**src/rtl/spi_fb_loader.sv**
```systemverilog
// spi_fb_loader: SPI mode-0 slave that streams pixels into the LCD framebuffer.
// The SPI pins are oversampled in clk_50mhz. Command bytes either set the write address
// or start a pixel stream that produces one framebuffer write per complete pixel.
// Optional feature macro: SPI_FB_RGB565_EN selects a 2-byte RGB565 pixel format instead of
// the default 3-byte R,G,B format (6 significant bits per byte).
module spi_fb_loader #(
    parameter int ADDR_W      = 14,
    parameter int SYNC_STAGES = 2
) (
    input  logic              clk_50mhz,
    input  logic              rst,
    input  logic              spi_clk,
    input  logic              spi_cs_n,
    input  logic              spi_mosi,
    output logic              fb_we,
    output logic [ADDR_W-1:0] fb_addr,
    output logic [17:0]       fb_wdata,
    output logic              frame_done,
    output logic              cmd_err
);

    typedef enum logic [2:0] {
        IDLE    = 3'd0,
        CMD     = 3'd1,
        ADDR_HI = 3'd2,
        ADDR_LO = 3'd3,
        PIX     = 3'd4,
        DISCARD = 3'd5
    } state_t;

    logic [SYNC_STAGES-1:0] sck_sync_q, csn_sync_q, mosi_sync_q;
    logic                   sck_s, csn_s, mosi_s, sck_rise_s;
    logic                   sck_prev_q;
    logic [7:0]             shift_q;
    logic [2:0]             bit_cnt_q;
    logic                   byte_valid_q;

    state_t                 state_q, state_d;
    logic [ADDR_W-1:0]      addr_q, addr_d;
    logic [1:0]             pix_cnt_q, pix_cnt_d;
    logic [5:0]             r_q, r_d, g_q, g_d;
    logic                   cmd_err_q, cmd_err_d;
    logic                   we_q, we_d;
    logic [ADDR_W-1:0]      fb_addr_q, fb_addr_d;
    logic [17:0]            wdata_q, wdata_d;
    logic                   frame_done_q, frame_done_d;

    // Equal-depth synchronizers so SCK, CS_N and MOSI keep their relative timing.
    always_ff @(posedge clk_50mhz or posedge rst) begin
        if (rst) begin
            sck_sync_q  <= {SYNC_STAGES{1'b0}};
            csn_sync_q  <= {SYNC_STAGES{1'b1}};
            mosi_sync_q <= {SYNC_STAGES{1'b0}};
        end else begin
            sck_sync_q  <= {sck_sync_q[SYNC_STAGES-2:0], spi_clk};
            csn_sync_q  <= {csn_sync_q[SYNC_STAGES-2:0], spi_cs_n};
            mosi_sync_q <= {mosi_sync_q[SYNC_STAGES-2:0], spi_mosi};
        end
    end

    assign sck_s      = sck_sync_q[SYNC_STAGES-1];
    assign csn_s      = csn_sync_q[SYNC_STAGES-1];
    assign mosi_s     = mosi_sync_q[SYNC_STAGES-1];
    assign sck_rise_s = sck_s & ~sck_prev_q;

    // Deserializer: shift MSB first on SCK rises while selected; flag a byte one cycle after the 8th bit.
    always_ff @(posedge clk_50mhz or posedge rst) begin
        if (rst) begin
            sck_prev_q   <= 1'b0;
            shift_q      <= 8'h00;
            bit_cnt_q    <= 3'd0;
            byte_valid_q <= 1'b0;
        end else begin
            sck_prev_q   <= sck_s;
            byte_valid_q <= 1'b0;
            if (csn_s || (state_q == IDLE)) begin
                // Deselect (or idle) drops any partial byte; a coincident SCK rise is lost.
                bit_cnt_q <= 3'd0;
            end else if (sck_rise_s) begin
                shift_q <= {shift_q[6:0], mosi_s};
                if (bit_cnt_q == 3'd7) begin
                    bit_cnt_q    <= 3'd0;
                    byte_valid_q <= 1'b1;
                end else begin
                    bit_cnt_q <= bit_cnt_q + 3'd1;
                end
            end
        end
    end

    // Command FSM next state plus address, pixel assembly and write-port next values.
    always_comb begin
        state_d      = state_q;
        addr_d       = addr_q;
        pix_cnt_d    = pix_cnt_q;
        r_d          = r_q;
        g_d          = g_q;
        cmd_err_d    = cmd_err_q;
        we_d         = 1'b0;
        fb_addr_d    = fb_addr_q;
        wdata_d      = wdata_q;
        frame_done_d = 1'b0;
        if (csn_s) begin
            state_d   = IDLE;
            pix_cnt_d = 2'd0;
        end else begin
            case (state_q)
                IDLE: begin
                    state_d   = CMD;
                    pix_cnt_d = 2'd0;
                end
                CMD: begin
                    if (byte_valid_q) begin
                        if (shift_q == 8'h01) begin
                            state_d   = ADDR_HI;
                            cmd_err_d = 1'b0;
                        end else if (shift_q == 8'h02) begin
                            state_d   = PIX;
                            pix_cnt_d = 2'd0;
                            cmd_err_d = 1'b0;
                        end else begin
                            state_d   = DISCARD;
                            cmd_err_d = 1'b1;
                        end
                    end else begin
                        state_d = CMD;
                    end
                end
                ADDR_HI: begin
                    if (byte_valid_q) begin
                        addr_d  = {shift_q[ADDR_W-9:0], addr_q[7:0]};
                        state_d = ADDR_LO;
                    end else begin
                        state_d = ADDR_HI;
                    end
                end
                ADDR_LO: begin
                    if (byte_valid_q) begin
                        addr_d[7:0] = shift_q;
                        state_d     = DISCARD;
                    end else begin
                        state_d = ADDR_LO;
                    end
                end
                PIX: begin
                    if (byte_valid_q) begin
`ifdef SPI_FB_RGB565_EN
                        if (pix_cnt_q == 2'd0) begin
                            // First byte: R5 and the top three bits of G6.
                            r_d       = {shift_q[7:3], shift_q[7]};
                            g_d       = {shift_q[2:0], 3'b000};
                            pix_cnt_d = 2'd1;
                        end else begin
                            we_d         = 1'b1;
                            fb_addr_d    = addr_q;
                            wdata_d      = {shift_q[4:0], shift_q[4], g_q[5:3], shift_q[7:5], r_q};
                            frame_done_d = (addr_q == {ADDR_W{1'b1}});
                            addr_d       = addr_q + {{(ADDR_W-1){1'b0}}, 1'b1};
                            pix_cnt_d    = 2'd0;
                        end
`else
                        case (pix_cnt_q)
                            2'd0: begin
                                r_d       = shift_q[5:0];
                                pix_cnt_d = 2'd1;
                            end
                            2'd1: begin
                                g_d       = shift_q[5:0];
                                pix_cnt_d = 2'd2;
                            end
                            default: begin
                                we_d         = 1'b1;
                                fb_addr_d    = addr_q;
                                wdata_d      = {shift_q[5:0], g_q, r_q};
                                frame_done_d = (addr_q == {ADDR_W{1'b1}});
                                addr_d       = addr_q + {{(ADDR_W-1){1'b0}}, 1'b1};
                                pix_cnt_d    = 2'd0;
                            end
                        endcase
`endif
                    end else begin
                        state_d = PIX;
                    end
                end
                DISCARD: begin
                    state_d = DISCARD;
                end
                default: begin
                    state_d = IDLE;
                end
            endcase
        end
    end

    // State, address, pixel holding registers and the registered write port.
    always_ff @(posedge clk_50mhz or posedge rst) begin
        if (rst) begin
            state_q      <= IDLE;
            addr_q       <= {ADDR_W{1'b0}};
            pix_cnt_q    <= 2'd0;
            r_q          <= 6'd0;
            g_q          <= 6'd0;
            cmd_err_q    <= 1'b0;
            we_q         <= 1'b0;
            fb_addr_q    <= {ADDR_W{1'b0}};
            wdata_q      <= 18'd0;
            frame_done_q <= 1'b0;
        end else begin
            state_q      <= state_d;
            addr_q       <= addr_d;
            pix_cnt_q    <= pix_cnt_d;
            r_q          <= r_d;
            g_q          <= g_d;
            cmd_err_q    <= cmd_err_d;
            we_q         <= we_d;
            fb_addr_q    <= fb_addr_d;
            wdata_q      <= wdata_d;
            frame_done_q <= frame_done_d;
        end
    end

    assign fb_we      = we_q;
    assign fb_addr    = fb_addr_q;
    assign fb_wdata   = wdata_q;
    assign frame_done = frame_done_q;
    assign cmd_err    = cmd_err_q;

endmodule

```
**config.mk**
```make
export PLATFORM = asap7
export DESIGN_NAME = spi_fb_loader
export DESIGN_NICKNAME = d
export VERILOG_FILES = /design/src/rtl/spi_fb_loader.sv
export SDC_FILE = /design/constraint.sdc
export NUM_CORES = 1
export LEC_CHECK = 0
export ABC_AREA = 0
export BUFFER_PORTS_ARGS = -buffer_cell BUFx3_ASAP7_75t_R
export CORE_MARGIN = 0.75
export CORE_UTILIZATION = 30
export CORNER = TC
export CTS_CLUSTER_DIAMETER = 50
export CTS_CLUSTER_SIZE = 40
export DETAILED_ROUTE_END_ITERATION = 8
export RECOVER_POWER = 25
export REMOVE_ABC_BUFFERS = 1
export SYNTH_ARGS = -nofsm -noshare
export SYNTH_HDL_FRONTEND = slang
export SYNTH_SLANG_ARGS = --single-unit
```
**constraint.sdc**
```tcl
# times in ps, capacitances in fF
create_clock -name clk_50mhz -period 460 [get_ports clk_50mhz]
set_input_delay 46 -clock clk_50mhz [delete_from_list [all_inputs] [get_ports clk_50mhz]]
set_output_delay 46 -clock clk_50mhz [all_outputs]
set_load 3 [all_outputs]
```
==> After elaboration in Yosys (flattened, before gate mapping) <==
Index checks and enable logic that the tools add are counted.
{ "totals": {"register_bits": 85, "inputBits": 5, "output_inout_bits": 35, "word_cells": 98} }
{ "classes": {"n_addsub": 2, "eq_ne": 19, "mux": 37, "n_bitwise": 6, "reduce_logical": 16} }
{ "ops": {"columns": ["op", "count"], "rows": [
  ["2-to-1 mux 14 bit", 3],
  ["2-to-1 mux 3 bit", 8],
  ["one-hot mux 8 bit (3 select lines)", 1],
  ["one-hot mux 3 bit (6 select lines)", 1],
  ["2-to-1 mux 1 bit", 15],
  ["!= test 3 bit (second input constant)", 5],
  ["adder 14 x 1 -> 14 bit (second input constant)", 1],
  ["equality test 14 bit (second input constant)", 1],
  ["one-hot mux 6 bit (2 select lines)", 1],
  ["AND reduction 4 bit", 3],
  ["2-to-1 mux 2 bit", 5],
  ["AND reduction 5 bit", 2],
  ["equality test 3 bit (second input constant)", 3],
  ["equality test 8 x 1 -> 1 bit (second input constant)", 1],
  ["equality test 8 x 2 -> 1 bit (second input constant)", 1],
  ["2-to-1 mux 8 bit", 1],
  ["!= test 2 bit (second input constant)", 4],
  ["equality test 3 x 2 -> 1 bit (second input constant)", 2],
  ["one-hot mux 2 bit (3 select lines)", 1],
  ["AND reduction 6 bit", 1],
  ["nonzero test 2 bit", 3],
  ["NOT 1 bit", 5],
  ["one-hot mux 2 bit (2 select lines)", 1],
  ["nonzero test 4 bit", 1],
  ["10 further kinds", 10]
]} }

==> Logic depth before layout (Yosys ltp) <==
Gate-level depths: netlist of run 1.
{ "logic_depth": {"ltp_word": 6, "ltp_mapped": 10, "ltp_nobuf": 6} }

==> Worst setup path before layout of run 1 <==
OpenSTA, ideal clock, no wires.
{ "synth_timing": {"path_kind": "register -> register", "start": "register addr_q[0]", "end": "register addr_q[13]", "setup_time_ps": 26.7, "arrival_time_ps": 259.5, "t_required_ps": 433.3, "setup_slack_ps": 173.8, "stages_incl_launch_ff": 7, "n_path_buf": 1, "period_less_slack_ps": 286.2, "path_cell_list": "DFFASRHQNx1 OR3x1 OR4x1 BUFx3 OR3x1 OA22x2 OAI22x1"} }
{ "synth_between": {"elab_chain_len": 4} }
{ "synth_lines": {"columns": ["element", "line", "text"], "rows": [
  ["from (decl)", "39", "logic [ADDR_W-1:0] addr_q, addr_d;"],
  ["from (signal assigned)", "199", "addr_q <= {ADDR_W{1'b0}};"],
  ["from (signal assigned)", "210", "addr_q <= addr_d;"],
  ["adder 14 x 1 -> 14 bit", "176", "addr_d = addr_q + {{(ADDR_W-1){1'b0}}, 1'b1};"],
  ["2-to-1 mux 14 bit", "162", "case (pix_cnt_q)"],
  ["2-to-1 mux 14 bit", "146", "if (byte_valid_q) begin"],
  ["one-hot mux 6 bit (2 select lines)", "107", "case (state_q)"]
]} }
No other way between the ends. The select of a mux whose other input is x is not followed.
A chain may end at the register's enable or synchronous reset.

==> Worst setup path after layout of run 1 <==
{ "layout_timing": {"start": "register state_q[1]", "end": "register wdata_q[3], in the netlist fb_wdata[3]"} }
{ "layout_between": {"elab_chain_len": 2} }
{ "layout_lines": {"columns": ["element", "line", "text"], "rows": [
  ["from (decl)", "38", "state_t state_q, state_d;"],
  ["from (signal assigned)", "209", "state_q <= state_d;"],
  ["equality test 3 bit", "107", null],
  ["AND reduction 4 bit (no source line)", null, null],
  ["to (signal assigned)", "217", "wdata_q <= wdata_d;"],
  ["to (decl)", "45", "logic [17:0] wdata_q, wdata_d;"]
]} }
No other way between the ends.

==> metrics.md, run 1 <==
| Metric | Value |
|---|---|
| Dpl cell area | `68.6 um^2` |
| Footprint of the multi-input gates | `23.0 um^2` |
| Syn avg cell area | `0.152 um^2` |
| Vias in the first global route | `3,630` |
| Initial DRC Count | `50` |
| # diodes | `0` |
| Vias per cell | `6.03` |
| Highest Signal Layer | `M5` |
| Tcrit/Tclk final | `0.792` |
| Hpwl dp | `741 um` |
| Max incr delay on CP | `91 ps` |
| Comb power frac | `0.108` |
| Routed vias | `3,802` |
| Most numerous cell in the Yosys netlist | `DFFASRHQNx1` |
| Drt first pass iters | `3` |
| Ys async rst share | `1.00` |
| CTS max path bufs | `2` |
| RSZ-0062 raised after global routing | `no` |
| Fin nets | `527` |
| Global-route wire length before repair | `1760 um` |
| ANT nets after route | `0` |
| Synth area leader | `DFFASRHQNx1` |
| Reg power frac | `0.477` |
| Top cells by count, synth | `DFFASRHQNx1, INVx1, OA21x2, NAND2x1, OR3x1` |
| Clock share of power | `0.414` |
| Share of layout cells above drive strength 1 | `0.285` |
| Rel. slew slack | `-0.566` |
| Buffers & Inverters on Critical Path | `2` |
| Worst skew pair latency | `68 ps` |
| Die W | `15.7 um` |
| M4 WL | `76 um` |
| HP Class | `primary input to flip-flop` |
| Worst-path clk slew | `28 ps` |
| Layout Skew | `6.56 ps` |
| CP Max Fanout | `49` |
| Die area | `248 um^2` |
| Placed cell count | `609` |
| CTS root buf | `BUFx4` |
| Post-route DRC | `0` |
| Setup Crit Path Kind | `flip-flop to flip-flop` |
| Setup TNS | `0 ps` |
| Final design instance area without fill | `71.0 um^2` |
| Number of synthesized register bits | `85` |
| Initial Util | `0.305` |
| Crit. End Element | `flip-flop` |
| Startpoint types | `flip-flop` |
| Least-Margin Pin Slew | `501 ps` |
| Core Region | `199 um^2` |
| RePlAce Congestion | `0.576` |
| Final wirelength | `1040 um` |
| Filler Cells Inserted | `966` |
| Failing checks | `max-capacitance violations, max-slew violations` |
| VDD IR max | `1420 uV` |
| Final setup violation count | `0` |
| Pint | `0.199 mW` |
| CTS sink count | `85` |
| PD cells | `4470 mW/mm^2` |
| M2 WL | `418 um` |
| DR WL M3 | `521 um` |
| Syn Inst Count | `402` |
| I/O pins | `40` |
| All-layer global routing usage | `0.0554` |
| Row Count | `52` |
| Total of max-cap violations | `1` |
| LEAKAGE | `54.0 nW` |
| Arr. time, crit path | `416 ps` |
| CTS tree | `done` |
| Layout Cells excl Fill | `631` |
| Final hold viol count | `0` |
| CP required | `512 ps` |
| Slew Limit Fails | `60` |
| Post-CTS Hold Buffers | `6` |
| Main area contributors after synthesis | `DFFASRHQNx1, OA21x2, NAND2x1, INVx1, AOI21x1` |
| TritonCTS buffer count | `9` |
| Gr ovfl total | `0` |
| Die Span Y | `15.7 um` |
| YS warnings | `1` |
| Run status | `finished, violations left` |
| Switching pwr | `0.118 mW` |
| CTS resizes | `0` |
| CP delay by family, top | `simple AND/OR/NAND/NOR gates` |
| Setup Fix Bufs, Post-CTS | `0` |
| CP Cell Sequence | `NAND2x2, OR2x2, OR3x1, INVx2, BUFx6f, OA21x2` |
| Switching Share | `0.373` |
| Share of the synthesized area in the top cell type | `0.529` |
| H-tree Lvls | `3` |
| Final min period | `364 ps` |
| Slowest stage cell, crit path | `DFFASRHQNx1` |
| Reg area | `32.2 um^2` |
| Synthesis-to-finish area growth | `16.5%` |
| Maximum clock frequency | `2750 MHz` |
| Mapped Area | `60.9 um^2` |
| Ys flop type | `DFFASRHQNx1` |
| Count of cell types in the netlist | `32` |
| Port Buffers | `39` |
| WL per Instance | `1.65 um` |
| Register area share after synthesis | `0.529` |
| Largest net degree at the start of global routing | `60` |
==> registers in the layout, indices dropped and copies added (netlist names), 3 cells and up <==
| signal | count |
|---|---|
| fb_wdata | 18 |
| addr_q | 14 |
| fb_addr | 14 |
| shift_q | 8 |
| g_q | 6 |
| r_q | 6 |
| bit_cnt_q | 3 |
| state_q | 3 |
==> per-stage QoR <==
stage               power [mW]  hold WS (ps)  setup slack [ps]   util
floorplan                0.182          35.6              87.7      -
global placement         0.189          47.1               109  0.344
detailed placement       0.190          47.2              98.6  0.344
CTS                      0.321          5.74              96.3  0.356
global route             0.329          3.78              80.0  0.356
finish                   0.317          9.91              95.8  0.356
==> cells in the final DEF, fill, tap and decap left out, types with 2 or more instances in the layout <==
cell,count
OAI22x1,6
AND2x2,17
AND3x1,5
OAI21x1,9
BUFx4,9
BUFx2,11
INVx2,2
INVx5,3
NOR2x1,2
AO21x1,14
OA21x2,54
OR4x1,13
OR3x1,21
OR2x2,4
AOI21x1,17
NAND2x1,46
AND4x1,4
INVx1,63
AO22x1,2
OA22x2,3
AOI211x1,2
OA211x2,2
DFFASRHQNx1,85
BUFx3,37
TIEHIx1,85
==> power groups by stage <==
stage / combinational [mW] / sequential [mW] / clock [mW]
floorplan: 0.0298 / 0.152 / 0
global placement: 0.0335 / 0.156 / 0
detailed placement: 0.0339 / 0.156 / 0
CTS: 0.0348 / 0.152 / 0.135
global route: 0.0367 / 0.152 / 0.141
finish: 0.0344 / 0.151 / 0.132
==> area by class of cell <==
type	count	share of cell area
flip-flops and latches	85	0.454
tie cells	85	0.0524
inverters	65	0.0405
multi-input cells	228	0.324
repair buffers	48	0.0579
well taps	104	0.0427
clock inverters	6	0.0146
clock buffers	10	0.0140
==> path summary, 6_finish.rpt <==
check / from / end / slack (ps) / cells after the start
setup / recovery: state_q[1] / fb_wdata[3] / 96 / 6
hold / removal: spi_mosi / mosi_sync_q[0] / 10 / 3
setup reg to reg: state_q[1] / fb_wdata[3] / 96 / 6
hold reg to reg: csn_sync_q[0] / csn_sync_q[1] / 45 / 1
max in group asynchronous: rst / fb_addr[3] / 149 / 3
min in group asynchronous: rst / fb_we / 106 / 2
==> metal layers <==
layer / GRT usage / up-vias
M6: 0 / 0
M2: 0.123 / 2134
M1: - / 1466
M5: 0.0177 / 0
M4: 0.0200 / 41
M3: 0.110 / 161
M7: 0 / -
==> tightest hold or removal path: cells and delay by family <==
| kind | cells | cell delay, ps |
|---|---|---|
| buf+inv | 3 | 49 |
==> kinds of logic (layout without fill, tap and decap cells) <==
group	Yosys count	after routing	share of synthesized area
simple gates	114	114	0.170
compound gates	111	111	0.200
buf+inv	88	129	0.0929
flops	85	85	0.529
xor+xnor	2	2	0.00527
fa+ha+maj	1	1	0.00215
other cells	1	85	0.000718
Note: power is estimated with default switching activity, not from simulation.
==> run 2: changes to the inputs <==
==> constraint.sdc (replaced) <==
# times in ps, capacitances in fF
create_clock -name clk_50mhz -period 300 [get_ports clk_50mhz]
set_input_delay 30 -clock clk_50mhz [delete_from_list [all_inputs] [get_ports clk_50mhz]]
set_output_delay 30 -clock clk_50mhz [all_outputs]
set_load 3 [all_outputs]
==> run 2 against run 1 <==
Effect of this change: the run ends with max-slew violations unresolved; final cell count up 4.0%; clock-buffer cell count up 1; worst setup slack worse by 87 ps; fmax up 25%; die area unchanged; wire length up 3.4%; global-route usage up 0.061 points; via count up 4.9%; critical path type unchanged; largest power group unchanged.
==> metrics.md, run 2 (synthesis results as in run 1) <==
| Metric | Value |
|---|---|
| Run status | `finished, violations left` |
| Failing checks | `max-slew violations` |
| Die W | `15.7 um (unchanged)` |
| Most frequent cells in the layout | `DFFASRHQNx1, TIEHIx1, INVx1` |
| Port Buffers | `39 (unchanged)` |
| Final wirelength | `1080 um (+3.4%)` |
| Die area | `248 um^2 (unchanged)` |
| CP Max Fanout | `37 (-24%)` |
| TritonCTS buffer count | `9 (unchanged)` |
| Final setup violation count | `0 (unchanged)` |
| Pint | `0.321 mW (+61%)` |
| WL per Instance | `1.65 um (-0.49%)` |
| Arr. time, crit path | `340 ps (-75 ps)` |
| RePlAce Congestion | `0.578 (+0.33%)` |
| Crit. End Element | `flip-flop` |
| Number of flip-flops in the largest register | `18 (unchanged)` |
| ANT nets after route | `0 (unchanged)` |
| HP Class | `primary input to flip-flop` |
| CTS sink count | `85 (unchanged)` |
| # diodes | `0 (unchanged)` |
| Placed cell count | `630 (+3.4%)` |
| Synthesis-to-finish area growth | `19.8%` |
| Largest net degree at the start of global routing | `45 (-25%)` |
| All-layer global routing usage | `0.0560 (+0.000610)` |
| Worst skew pair latency | `67 ps (about the same)` |
| Clock share of power | `0.416 (+0.002)` |
| Global-route wire length before repair | `1760 um (+0.23%)` |
| Reg power frac | `0.448 (-0.029)` |
| Slew Limit Fails | `45 (-25%)` |
| Row Count | `52 (unchanged)` |
| Share of layout cells above drive strength 1 | `0.317 (+0.0324)` |
| Layout Cells excl Fill | `656 (+4.0%)` |
| PD cells | `6830 mW/mm^2 (+53%)` |
| H-tree Lvls | `3 (unchanged)` |
| Core Region | `199 um^2 (unchanged)` |
| Final hold viol count | `0 (unchanged)` |
| Die Span Y | `15.7 um (unchanged)` |
| Initial DRC Count | `101 (+100%)` |
| I/O pins | `40 (unchanged)` |
| CTS max path bufs | `2 (unchanged)` |
| Startpoint types | `flip-flop` |
| CP required | `349 ps (-162 ps)` |
| CTS root buf | `BUFx4` |
| Post-route DRC | `0 (unchanged)` |
| Total Power | `0.498 mW (+57%)` |
| VDD IR max | `2220 uV (+56%)` |
| Hpwl dp | `781 um (+5.3%)` |
| Vias per cell | `6.08 (+0.95%)` |
| Total of max-cap violations | `0 (-1)` |
| Layout Skew | `4.74 ps (-1.83 ps)` |
| Vias in the first global route | `3,721 (+2.5%)` |
| RSZ-0062 raised after global routing | `no` |
| Maximum clock frequency | `3440 MHz (+25%)` |
| Fin nets | `552 (+4.7%)` |
| Routed vias | `3,990 (+4.9%)` |
| Comb power frac | `0.136 (+0.028)` |
| LEAKAGE | `58.8 nW (+8.8%)` |
| Switching pwr | `0.178 mW (+50%)` |
| Rel. slew slack | `-0.229 (+0.338)` |
| Drt first pass iters | `4 (+1)` |
| CTS tree | `done` |
| M2 Use GR | `0.127 (+0.00374)` |
| Setup Crit Path Kind | `flip-flop to flip-flop` |
| GR peak layer | `M2` |
| Gr ovfl total | `0 (unchanged)` |
| M3 Resource Use GR | `0.107 (-0.00384)` |
| Tcrit/Tclk final | `0.970 (+0.178)` |
| Final min period | `291 ps (-73.3 ps)` |
| Worst-path clk slew | `27 ps (about the same)` |
| Switching Share | `0.356 (-0.0167)` |
| Least-Margin Pin Slew | `393 ps (-108 ps)` |
| Initial Util | `0.305 (unchanged)` |
| M4 Usage GRT | `0.0207 (+0.000641)` |
## run 2: final timing paths
| kind | to | start | slack (ps) | cells past startpoint |
|---|---|---|---|---|
| setup / recovery | fb_wdata[12] | state_q[0] | 9 | 7 |
| min in group asynchronous | fb_we | rst | 77 | 3 |
| hold reg to reg | mosi_sync_q[1] | mosi_sync_q[0] | 43 | 1 |
| setup reg to reg | fb_wdata[12] | state_q[0] | 9 | 7 |
| max in group asynchronous | fb_addr[0] | rst | 69 | 4 |
| hold / removal | mosi_sync_q[0] | spi_mosi | 12 | 4 |
## run 2: layer usage
metal	wire (um)	up-vias	part of all wire
M7	0	-	0
M6	0	0	0
M5	36	0	0.033
M4	85	42	0.079
M3	512	192	0.47
M2	446	2240	0.41
M1	-	1516	-
## run 2: power by group through the flow
stage / Sequential (mW) / Clock (mW) / Combinational [mW]
6_report: 0.224 / 0.207 / 0.0676
5_1_grt: 0.224 / 0.224 / 0.0722
4_1_cts: 0.224 / 0.213 / 0.0684
3_5_place_dp: 0.231 / 0 / 0.0661
3_3_place_gp: 0.230 / 0 / 0.0655
2_1_floorplan: 0.234 / 0 / 0.0456
## run 2: what timing repair did
action	4_1_cts	5_1_grt
hold buffers	10	0
setup buffers	0	0
hold endpoints to repair	43	0
setup endpoints to repair	0	0
resized for setup	0	0
## run 2: through the flow
step	instance area [um^2]	setup TNS (ps)	hold slack, ps	setup WS, ps	utilization
after global placement	70.6	0	34.1	22.9	0.354
final	73.0	0	11.6	9.05	0.366
after global routing	73.0	0	5.63	2.88	0.366
after CTS	73.1	0	3.27	14.8	0.366
after floorplan	61.8	-2274	19.6	-66.4	-
after detailed placement	70.6	0	34.1	17.8	0.354
## run 2: layout make-up
class                   count  area, um^2
clock buffers              11        1.20
clock inverters             5       0.525
fillers                   992         126
inverters                  65        2.87
multi-input cells         228        23.0
flip-flops and latches     85        32.2
well taps                 104        3.03
tie cells                  85        3.72
repair buffers             73        6.42
## run 2: critical path, cell delays in order, from the launching register on
cell and delay [ps]:
DFFASRHQNx1 88, NAND2x2 30, OR2x2 29, OR3x1 24, INVx2 13, BUFx6f 29
NAND2x1 21, OA21x2 24
==> run 3: changes to the inputs <==
--- a/config.mk
+++ b/config.mk
@@ -13,6 +13,7 @@
 export CTS_CLUSTER_DIAMETER = 50
 export CTS_CLUSTER_SIZE = 40
 export DETAILED_ROUTE_END_ITERATION = 8
+export GPL_TIMING_DRIVEN = 0
 export RECOVER_POWER = 25
 export REMOVE_ABC_BUFFERS = 1
 export SYNTH_ARGS = -nofsm -noshare
==> run 3 against run 2 <==
Effect of this change: the flow now finishes without violations; non-clock buffer count is 11 lower; power is 1.7% lower; wire length is 5.6% higher; sequential share of layout area is 0.38 points higher; worst hold slack worse by 0.46 ps; largest power group unchanged; die area stayed put; critical path depth is 2 lower; clock power hardly changed; first-iteration DRC count is 20% lower; combinational power is 19% lower; design area is 0.86% lower.
==> metrics.md, run 3 (synthesis results as in run 1) <==
| Metric | Value |
|---|---|
| DR WL M3 | `571 um (+12%)` |
| CTS tree | `done` |
| Arr. time, crit path | `345 ps (+5 ps)` |
| WL per Instance | `1.76 um (+6.7%)` |
| Buffers & Inverters on Critical Path | `0 (-2)` |
| LEAKAGE | `57.5 nW (-2.2%)` |
| Row Count | `52 (unchanged)` |
| Global-route wire length before repair | `1840 um (+4.5%)` |
| Slew Limit Fails | `0 (-100%)` |
| Initial DRC Count | `81 (-20%)` |
| Setup Crit Path Kind | `flip-flop to flip-flop` |
| RePlAce Congestion | `0.574 (-0.69%)` |
| Most frequent cells in the layout | `DFFASRHQNx1, TIEHIx1, INVx1` |
| Crit. End Element | `flip-flop` |
| Fin Hold WS | `11.2 ps (-0.456 ps)` |
| Layout Skew | `5.40 ps (+0.660 ps)` |
| Number of flip-flops in the largest register | `18 (unchanged)` |
| I/O pins | `40 (unchanged)` |
| Placed cell count | `608 (-3.5%)` |
| Run status | `finished clean` |
| Most used cell, CP | `OR3x1` |
| Slowest stage cell, crit path | `DFFASRHQNx1` |
| CTS sink count | `85 (unchanged)` |
| Hpwl dp | `730 um (-6.6%)` |
| ANT nets after route | `0 (unchanged)` |
| CP required | `347 ps (-3 ps)` |
| Post-route DRC | `0 (unchanged)` |
| CTS max path bufs | `2 (unchanged)` |
| Final setup violation count | `0 (unchanged)` |
| Worst-path clk slew | `28 ps (about the same)` |
| Gr ovfl total | `0 (unchanged)` |
| Least-Margin Pin Slew | `197 ps (-196 ps)` |
| Fin nets | `545 (-1.3%)` |
| Die area | `248 um^2 (unchanged)` |
| Drt first pass iters | `4 (unchanged)` |
| TritonCTS buffer count | `9 (unchanged)` |
| Setup WS post-layout | `1.85 ps (-7.20 ps)` |
| CP Cell Sequence | `OR3x1, OR4x2, OR3x1, OA22x2, OAI22x1` |
| Die Span Y | `15.7 um (unchanged)` |
| Core Region | `199 um^2 (unchanged)` |
| CTS root buf | `BUFx4` |
| Die W | `15.7 um (unchanged)` |
| # diodes | `0 (unchanged)` |
| M4 WL | `77 um (-9.4%)` |
| Maximum clock frequency | `3350 MHz (-2.4%)` |
| Total of max-cap violations | `0 (unchanged)` |
| VDD IR max | `2140 uV (-3.9%)` |
| H-tree Lvls | `3 (unchanged)` |
| PD cells | `6770 mW/mm^2 (-0.88%)` |
| Final design instance area without fill | `72.3 um^2 (-0.86%)` |
| Vias in the first global route | `3,797 (+2.0%)` |
| Initial Util | `0.305 (unchanged)` |
| Synthesis-to-finish area growth | `18.8%` |
| Final hold viol count | `0 (unchanged)` |
| Final wirelength | `1140 um (+5.6%)` |
| Layout Cells excl Fill | `649 (-1.1%)` |
| Startpoint types | `flip-flop` |
| Max incr delay on CP | `75 ps (-13 ps)` |
| Routed vias | `3,962 (-0.70%)` |
| All-layer global routing usage | `0.0588 (+0.00284)` |
| Share of layout cells above drive strength 1 | `0.317 (+0.000402)` |
| Largest net degree at the start of global routing | `45 (unchanged)` |
| M2 WL | `456 um (+2.2%)` |
| Highest Signal Layer | `M5` |
| Worst skew pair latency | `66 ps (about the same)` |
| HP Class | `primary input to flip-flop` |
| Final min period | `298 ps (+7.20 ps)` |
| Vias per cell | `6.10 (+0.37%)` |
| Dpl cell area | `69.2 um^2 (-2.1%)` |
| RSZ-0062 raised after global routing | `yes` |
| Tcrit/Tclk final | `0.994 (+0.0240)` |
| Rel. slew slack | `0.384 (+0.612)` |
| Setup TNS | `0 ps (unchanged)` |
| Post-Place Setup Slack | `-117 ps (-135 ps)` |
| Port Buffers | `39 (unchanged)` |
| CP delay by family, top | `simple AND/OR/NAND/NOR gates` |
| CP Max Fanout | `9 (-76%)` |
==> run 3: changes by cell type in the layout (fill, tap and decap cells not counted), sizes merged <==
cell	previous run	this run
BUF	84	72
INV	70	75
==> run 3: final timing paths <==
| path | startpoint | endpoint | cells after the start | slack (ps) |
|---|---|---|---|---|
| max | addr_q[2] | addr_q[13] | 5 | 2 |
| min | spi_clk | sck_sync_q[0] | 4 | 11 |
| max reg2reg | addr_q[2] | addr_q[13] | 5 | 2 |
| min reg2reg | sck_sync_q[0] | sck_sync_q[1] | 1 | 46 |
| max in group asynchronous | rst | csn_sync_q[1] | 6 | 30 |
| min in group asynchronous | rst | fb_we | 5 | 54 |
==> run 3: power breakdown <==
group          switching [mW]  leakage (nW)  internal, mW
sequential             0.0201          12.6         0.211
combinational          0.0312          42.9        0.0237
clock                   0.127          2.00        0.0765
==> run 3: routing by layer <==
metal | vias up | GRT usage
M3 | 173 | 0.120
M6 | 0 | 0
M2 | 2251 | 0.127
M1 | 1502 | -
M7 | - | 0
M5 | 0 | 0.0219
M4 | 36 | 0.0191
==> run 3: layout make-up <==
class                           instances  area [um^2]
Clock buffer                           10         1.09
Clock inverter                          6        0.569
Fill cell                             981          127
Inverter                               65         2.96
Multi-Input combinational cell        228         23.1
Sequential cell                        85         32.2
Tap cell                              104         3.03
Tie cell                               85         3.72
Timing Repair Buffer                   62         5.23
Timing Repair inverter                  4        0.394
==> run 3: worst min-delay path: stages <==
cell,delay [ps]
BUFx2,15
BUFx2,17
BUFx2,17
BUFx2,17
==> run 3: timing repair <==
action / 4_1_cts / 5_1_grt
setup buffers: 7 / 3
endpoints found under the setup margin: 61 / 24
gates resized for setup: 10 / 4
endpoints found under the hold margin: 46 / 0
pin swaps: 0 / 1
cloned: 3 / 1
hold buffers: 11 / 0
==> run 3: stage by stage <==
step / util / power, mW
after floorplan: - / 0.279
after global placement: 0.342 / 0.290
after detailed placement: 0.347 / 0.294
after CTS: 0.364 / 0.497
after global routing: 0.363 / 0.511
final: 0.363 / 0.490
